<file path="src/rtl/pipe_stage_reg.sv">
// Elastic pipeline stage: DEPTH register slices in series with valid/ready
// handshaking, bubble collapsing, flush and an occupancy counter.
// Optional feature: define PIPE_STAGE_REG_SKID_EN to insert a one-entry skid
// register ahead of slice 1, which registers in_ready (no combinational path
// from out_ready) and raises capacity to DEPTH+1.
module pipe_stage_reg #(
  parameter int unsigned DATA_W = 32,
  parameter int unsigned CTRL_W = 8,
  parameter int unsigned DEPTH  = 1
) (
  input  logic              clock,
  input  logic              reset_n,
  input  logic              in_valid,
  output logic              in_ready,
  input  logic [CTRL_W-1:0] in_ctrl,
  input  logic [DATA_W-1:0] in_data,
  input  logic              flush,
  output logic              out_valid,
  input  logic              out_ready,
  output logic [CTRL_W-1:0] out_ctrl,
  output logic [DATA_W-1:0] out_data,
  output logic [2:0]        occupancy
);

  // Slice k = 0 is the first slice (nearest the input), DEPTH-1 drives the outputs.
  logic [DEPTH-1:0]             valid_q, valid_d;
  logic [DEPTH-1:0][CTRL_W-1:0] ctrl_q, ctrl_d;
  logic [DEPTH-1:0][DATA_W-1:0] data_q, data_d;

  // ready[k] is the ready seen by slice k; ready[DEPTH] is the downstream ready.
  logic [DEPTH:0] ready;

  // Source feeding slice 0 (input or skid entry).
  logic              src_valid;
  logic [CTRL_W-1:0] src_ctrl;
  logic [DATA_W-1:0] src_data;

  // Upstream view for every slice: element k is what slice k loads from.
  logic [DEPTH:0]             chain_valid;
  logic [DEPTH:0][CTRL_W-1:0] chain_ctrl;
  logic [DEPTH:0][DATA_W-1:0] chain_data;

  logic       alive_q;
  logic       in_fire;
  logic       out_fire;
  logic [2:0] occ_q, occ_d;

  // Ready chain: a slice can load if it is empty or its occupant moves on.
  always_comb begin
    ready        = '0;
    ready[DEPTH] = out_ready;
    for (int k = DEPTH - 1; k >= 0; k--) begin
      ready[k] = ~valid_q[k] | ready[k+1];
    end
  end

`ifdef PIPE_STAGE_REG_SKID_EN
  logic              skid_valid_q, skid_valid_d;
  logic [CTRL_W-1:0] skid_ctrl_q, skid_ctrl_d;
  logic [DATA_W-1:0] skid_data_q, skid_data_d;

  // Registered ready: only depends on whether the skid slot is free.
  assign in_ready = alive_q & ~skid_valid_q;
  assign in_fire  = in_valid & in_ready;

  // A parked skid entry is older than anything on the input, so it goes first.
  assign src_valid = skid_valid_q | in_fire;
  assign src_ctrl  = skid_valid_q ? skid_ctrl_q : in_ctrl;
  assign src_data  = skid_valid_q ? skid_data_q : in_data;

  // Skid next state: drain into slice 0, or catch an input slice 0 cannot take.
  always_comb begin
    skid_valid_d = skid_valid_q;
    skid_ctrl_d  = skid_ctrl_q;
    skid_data_d  = skid_data_q;
    if (flush) begin
      skid_valid_d = 1'b0;
      skid_ctrl_d  = '0;
    end else if (skid_valid_q) begin
      if (ready[0]) begin
        skid_valid_d = 1'b0;
        skid_ctrl_d  = '0;
      end
    end else if (in_fire && !ready[0]) begin
      skid_valid_d = 1'b1;
      skid_ctrl_d  = in_ctrl;
      skid_data_d  = in_data;
    end
  end

  // Skid register state.
  always_ff @(posedge clock or negedge reset_n) begin
    if (!reset_n) begin
      skid_valid_q <= 1'b0;
      skid_ctrl_q  <= '0;
      skid_data_q  <= '0;
    end else begin
      skid_valid_q <= skid_valid_d;
      skid_ctrl_q  <= skid_ctrl_d;
      skid_data_q  <= skid_data_d;
    end
  end
`else
  // Pass-through ready: combinational from out_ready via the ready chain.
  assign in_ready  = alive_q & ready[0];
  assign in_fire   = in_valid & in_ready;
  assign src_valid = in_fire;
  assign src_ctrl  = in_ctrl;
  assign src_data  = in_data;
`endif

  assign chain_valid = {valid_q, src_valid};
  assign chain_ctrl  = {ctrl_q, src_ctrl};
  assign chain_data  = {data_q, src_data};

  // Slice next state: flush clears valid/ctrl; a load of a bubble keeps old data.
  always_comb begin
    valid_d = valid_q;
    ctrl_d  = ctrl_q;
    data_d  = data_q;
    if (flush) begin
      valid_d = '0;
      ctrl_d  = '0;
    end else begin
      for (int k = 0; k < DEPTH; k++) begin
        if (ready[k]) begin
          valid_d[k] = chain_valid[k];
          ctrl_d[k]  = chain_valid[k] ? chain_ctrl[k] : '0;
          if (chain_valid[k]) data_d[k] = chain_data[k];
        end
      end
    end
  end

  // Slice register state.
  always_ff @(posedge clock or negedge reset_n) begin
    if (!reset_n) begin
      valid_q <= '0;
      ctrl_q  <= '0;
      data_q  <= '0;
    end else begin
      valid_q <= valid_d;
      ctrl_q  <= ctrl_d;
      data_q  <= data_d;
    end
  end

  assign out_valid = valid_q[DEPTH-1];
  assign out_ctrl  = ctrl_q[DEPTH-1];
  assign out_data  = data_q[DEPTH-1];
  assign out_fire  = out_valid & out_ready;

  // Occupancy next state: +1 on accept, -1 on consume, cleared by flush.
  always_comb begin
    occ_d = occ_q;
    if (flush) begin
      occ_d = '0;
    end else begin
      case ({in_fire, out_fire})
        2'b10:   occ_d = occ_q + 3'd1;
        2'b01:   occ_d = occ_q - 3'd1;
        default: occ_d = occ_q;
      endcase
    end
  end

  // Occupancy counter and the post-reset enable that holds in_ready low in reset.
  always_ff @(posedge clock or negedge reset_n) begin
    if (!reset_n) begin
      occ_q   <= '0;
      alive_q <= 1'b0;
    end else begin
      occ_q   <= occ_d;
      alive_q <= 1'b1;
    end
  end

  assign occupancy = occ_q;

endmodule

</file>
<file path="config.mk">
export PLATFORM = ihp-sg13g2
export DESIGN_NAME = pipe_stage_reg
export DESIGN_NICKNAME = d
export VERILOG_FILES = /design/src/rtl/pipe_stage_reg.sv
export SDC_FILE = /design/constraint.sdc
export NUM_CORES = 1
export LEC_CHECK = 0
export BUFFER_PORTS_ARGS = -buffer_cell sg13g2_buf_2
export CAP_MARGIN = 20
export CORE_UTILIZATION = 35
export CTS_BUF_LIST = sg13g2_buf_16
export DETAILED_ROUTE_END_ITERATION = 12
export PLACE_DENSITY = 0.74
export SLEW_MARGIN = 20
export SYNTH_ARGS = -nofsm -noshare
export SYNTH_HDL_FRONTEND = slang
export SYNTH_SLANG_ARGS = --single-unit
</file>
<file path="constraint.sdc">
create_clock -name clock -period 2.9 [get_ports clock]
set_clock_uncertainty 0.2 [all_clocks]
set_input_delay 0.58 -clock clock [delete_from_list [all_inputs] [get_ports clock]]
set_output_delay 0.58 -clock clock [all_outputs]
set_load 0.03 [all_outputs]
</file>
==> results of run 1 <==
## sequential cells by signal, indices dropped and copies added, names as in the netlist
| name | cells |
|---|---|
| occupancy | 3 |
| alive_q | 1 |
| out_ctrl | 8 |
| out_valid | 1 |
| out_data | 32 |
## per-layer routing
metal / part of all wire (%) / track usage (%) / vias up
Metal1: - / - / 677
Metal2: 60 / 14.2 / 534
Metal3: 40 / 7.77 / 2
Metal4: 0.25 / 0 / 0
Metal5: 0 / 0 / -
## synthesized netlist by cell type
cell type  instances
nor2_1             2
mux2_1            33
tiehi              1
a21o_1             1
dfrbpq_1          45
nor2b_2            1
or2_1              1
a21oi_1            2
nand2_1            1
nand3_1            2
xor2_1             1
and2_1             2
buf_8              4
xnor2_1            1
nor2b_1            3
nor3_2             1
nand3b_1           1
a22oi_1            9
inv_1              9
## power breakdown
| part | switching, mW | internal, mW |
|---|---|---|
| sequential | 0.0318 | 0.957 |
| combinational | 0.151 | 0.118 |
| clock | 0.184 | 0.453 |
## logic make-up after synthesis
group                  Yosys count  synth area share, %
AND/OR/NAND/NOR                 14                 4.19
buffers and inverters           13                 4.41
AO/OA/AOI/OAI                   12                 3.96
XOR/XNOR                         2                0.894
multiplexers                    33                 18.4
other                            1                0.223
flip-flops                      45                 67.9
## critical path: stages
cell and delay [ns]:
buf_2 0.06, nand2_1 0.09, nor3_2 0.14, buf_1 0.21
buf_1 0.23, mux2_1 0.21
## worst max-delay path by stage
stage	depth (start not counted)	to	from	slack [ns]
after global routing	6	out_data[0]$_DFFE_PN0P_	in_valid	1.09
final	6	out_data[0]$_DFFE_PN0P_	in_valid	1.22
after detailed placement	6	out_data[6]$_DFFE_PN0P_	in_valid	1.01
after CTS	6	out_data[0]$_DFFE_PN0P_	in_valid	1.18
after global placement	6	out_data[9]$_DFFE_PN0P_	in_valid	1.06
after floorplan	2	in_ready	out_ready	1.30
## layout make-up
type	instances	area (um^2)	share of cell area, %
Clock buffer	9	408	9.07
Clock inverter	3	16.3	0.363
Inverter	9	49.0	1.09
Multi-Input combinational cell	61	893	19.8
Sequential cell	45	2200	49.0
Tie cell	1	7.26	0.161
Timing Repair Buffer	105	924	20.5
## metrics by stage
stage	instance area, um^2	power, mW
detailed placement	4080	1.27
CTS	4500	1.91
finish	4500	1.90
floorplan	3250	1.15
global route	4500	1.96
global placement	4080	1.27
==> flow_summary.ini, run 1 <==
[logic_synthesis]
syn_avg_cell_area_um2 = 27.1
syn-num-nets = 165
syn_inst = 120
yosys_warnings = 1
yosysTopAreaCell = dfrbpq_1
synth_area_um2 = 3250
synthTopCellsByArea = dfrbpq_1 (68%), mux2_1 (18%), a22oi_1 (3.0%)
synth_top_area_share_pct = 67.9
synth_cell_types = 19
ys_ff_latch = 45
ys_seq_area_share_pct = 67.9

[final_layout]
fin_cells = 233
diodes = 0
final_cell_mix = buf_2 (89), dfrbpq_1 (45), mux2_1 (33), buf_1 (16), inv_1 (12)
areaGrowthSynthToFinish_pct = 38.6
fin_util_pct = 49.6
final_common_cell = buf_2
layout.nets = 277
fillers = 495
drive_gt1_share_pct = 42.9

[place]
place_congestion = 0.534
pre_cts_slack_ns = 1.01
hpwlAfterDp_um = 5440
io_buffers = 89
place_inst = 221

[setup_path]
cp-end-kind = register
cp.required_ns = 2.74
worstPathArrival_ns = 1.52
startpoint_type = input pin
path_max_fanout = 8
reg2reg_depth = 5
critPathKind = input pin to register
rrSetupSlack_ns = 1.47
rr_endpoint = out_data[0]$_DFFE_PN0P_
r2r_start = out_valid$_DFFE_PN0P_

[job]
maxCapViolations = 0

[power]
power.density_nw_per_um2 = 421
peakVddDrop_v = 0.00304
p_leak_nw = 324

[detailed_routing]
drt-initial-drc-count = 29
wl_per_cell_um = 27.9
vias_per_cell = 5.21
drt-metal2-wl_um = 3870
wl_metal3_um = 2610
wl_um = 6500
ant_nets = 0
metal4_length_um = 16
drc = 0
num_vias = 1213
firstDrtPassIters = 4

[sta]
final-hold-violation-count = 0
drv_fanout = 0
relSlewSlack_pct = 90.4
slew_viol_final = 0
period_minus_slack_ns = 1.68
max_freq_ghz = 0.594
fin_crit_sh_pct = 58.1
setup_viol = 0
grt_setup_unrepaired = false
setup_slack_ns = 1.22
whs_ns = 0.0955
tightest_slew_ns = 0.240
totalNegativeSetupSlack_ns = 0

[hold_path]
min_path_cells = 2
holdPathEnd = out_ctrl[3]$_DFFE_PN0P_
hp-class = register to register
hold_start = out_ctrl[3]$_DFFE_PN0P_

[grt]
grt_overflow_total = 0
grt_max_degree = 9
grt_pass1_wl_um = 9740
antenna_found_initial = 0
grt_pass1_vias = 1370
grtUsageTotal_pct = 5.28

[floorplan]
die-width_um = 131
core_um2 = 9070
num_tap_cells = 0
rows = 25
die_h_um = 131
pin_count = 90
dieArea_um2 = 17200
initial_utilization_pct = 35.8

[clock_network]
path_clk_slew_ns = 0.02
cts.repair.resized = 0
cts_hold_buffers = 0
postCtsSetupRepairBufs = 0
clockRootBuffer = buf_16
clock_path_buffers = 2
insertion_delay_ns = 0.16
cts_buffers = 9
clkSinkCount = 45
cts_tree = done
ctsHtreeMaxLevel = 3

[run_status]
status = complete, no violations
No activity file was read; power rests on OpenSTA's default activity.
==> inputs of run 2 (changes only) <==
- clock period: 2.9 -> 1.65 ns (I/O delays scaled with it)
==> run 2 against run 1 <==
Critical path depth grew 1. Core utilization rose by 0.060 points. Via count rose by 0.82%. Count of clock-buffer cells in the layout did not move. Highest routed layer unchanged.
==> flow_summary.ini, run 2 (synthesis gave the netlist of run 1 again) <==
[run_status]
status = complete, no violations

[setup_path]
rrSetupSlack_ns = 0.37
crit_start = in_valid
reg2reg_depth = 6
r2r_start = out_valid$_DFFE_PN0P_
worstPathArrival_ns = 1.12
critPathKind = input pin to register
path_max_fanout = 8
cp-end-kind = register
crit_path_cell_trace = buf_2, nand2_1, nor3_2, buf_1, buf_1, a22oi_1, inv_1
cp_num_cells = 7
cp.required_ns = 1.49
rr_endpoint = out_ctrl[7]$_DFFE_PN0P_
endpoint = out_ctrl[7]$_DFFE_PN0P_
cp_slowest_cell = buf_1
cpMostUsedCell = buf_1
cpPeakStageDelay_ns = 0.21
crit_buf_inv = 4
startpoint_type = input pin
cp_top_family = buffers and inverters

[clock_network]
insertion_delay_ns = 0.16
cts_buffers = 9
clkSinkCount = 45
cts_tree = done
clockRootBuffer = buf_16
ctsHtreeMaxLevel = 3
path_clk_slew_ns = 0.02
postCtsSetupRepairBufs = 0
clock_path_buffers = 2
cts.repair.resized = 0
cts_hold_buffers = 0

[place]
io_buffers = 89
hpwlAfterDp_um = 5660
post_dp_cell_area_um2 = 4080
place_congestion = 0.538

[sta]
period_minus_slack_ns = 1.28
max_freq_ghz = 0.781
relSlewSlack_pct = 90.7
slew_viol_final = 0
drv_fanout = 0
tightest_slew_ns = 0.233
setup_viol = 0
grt_setup_unrepaired = false
final-hold-violation-count = 0
fin_crit_sh_pct = 77.6
totalNegativeSetupSlack_ns = 0

[final_layout]
final_cell_mix = buf_2 (92), dfrbpq_1 (45), mux2_1 (33), buf_1 (13), inv_1 (12)
stdcell_area_um2 = 4510
diodes = 0
areaGrowthSynthToFinish_pct = 38.8
largest_reg_flops = 32
fin_util_pct = 49.7
final_common_cell = buf_2
drive_gt1_share_pct = 44.2
layout.nets = 277

[detailed_routing]
vias_per_cell = 5.25
wl_um = 6830
ant_nets = 0
wl_per_cell_um = 29.3
drt-initial-drc-count = 61
firstDrtPassIters = 2
drc = 0
num_vias = 1223

[hold_path]
hp-class = register to register

[power]
seqPwrFrac_pct = 52.3
clkPwrFrac_pct = 33.4
peakVddDrop_v = 0.00597
p_sw_share_pct = 19.3
power.density_nw_per_um2 = 739
p_int_mw = 2.69
pwr-share-comb_pct = 14.3
switchingPower_mw = 0.645
p_leak_nw = 318
p_total_mw = 3.33

[grt]
grtUsageTotal_pct = 5.50
grt_max_degree = 9
grt_pass1_vias = 1401
grt_overflow_total = 0
grt_pass1_wl_um = 10200
antenna_found_initial = 0

[job]
maxCapViolations = 0

[floorplan]
initial_utilization_pct = 35.8
num_tap_cells = 0
core_um2 = 9070
dieArea_um2 = 17200
pin_count = 90
die-width_um = 131
die_h_um = 131
rows = 25
==> run 2: layout make-up <==
cell class | instances | area [um^2]
Clock buffer | 9 | 408
Timing Repair Buffer | 105 | 929
Fill cell | 516 | 4570
Sequential cell | 45 | 2200
Clock inverter | 3 | 16.3
Multi-Input combinational cell | 61 | 893
Inverter | 9 | 49.0
Tie cell | 1 | 7.26
==> run 2: worst min-delay path by stage <==
stage | start | end | slack, ns | cells after the start
after CTS | out_ctrl[3]$_DFFE_PN0P_ | out_ctrl[3]$_DFFE_PN0P_ | 0.10 | 2
after global placement | out_ctrl[6]$_DFFE_PN0P_ | out_ctrl[6]$_DFFE_PN0P_ | 0.09 | 2
after floorplan | out_ctrl[0]$_DFFE_PN0P_ | out_ctrl[0]$_DFFE_PN0P_ | 0.17 | 2
after global routing | out_ctrl[5]$_DFFE_PN0P_ | out_ctrl[5]$_DFFE_PN0P_ | 0.12 | 2
final | out_ctrl[3]$_DFFE_PN0P_ | out_ctrl[3]$_DFFE_PN0P_ | 0.1 | 2
after detailed placement | out_ctrl[3]$_DFFE_PN0P_ | out_ctrl[3]$_DFFE_PN0P_ | 0.09 | 2
==> run 2: worst register-to-register path, stage by stage (launching register included) <==
cell,delay [ns]
dfrbpq_1,0.20
nor2b_2,0.11
nor3_2,0.10
buf_1,0.18
buf_1,0.21
a22oi_1,0.11
inv_1,0.04
==> run 2: power by group through the flow <==
stage	sequential, mW	clock (mW)	combinational, mW
after global routing	1.76	1.17	0.506
final	1.74	1.11	0.477
after detailed placement	1.75	0	0.481
after floorplan	1.90	0	0.120
after global placement	1.75	0	0.474
after CTS	1.75	1.13	0.482
==> run 2: per-layer routing <==
layer	track usage, %	share of wire (%)	vias to the layer above	routed length (um)
Metal5	0	0	-	0
Metal4	0	0.31	0	21
Metal3	7.49	38	4	2570
Metal2	15.6	62	538	4240
Metal1	-	-	681	-
==> run 2: stage by stage <==
step / hold slack [ns] / instances / worst slack, ns
CTS: 0.100 / 233 / 0.363
global placement: 0.0903 / 221 / 0.216
detailed placement: 0.0922 / 221 / 0.192
global route: 0.118 / 233 / 0.244
finish: 0.0985 / 233 / 0.370
floorplan: 0.167 / 120 / 0.370
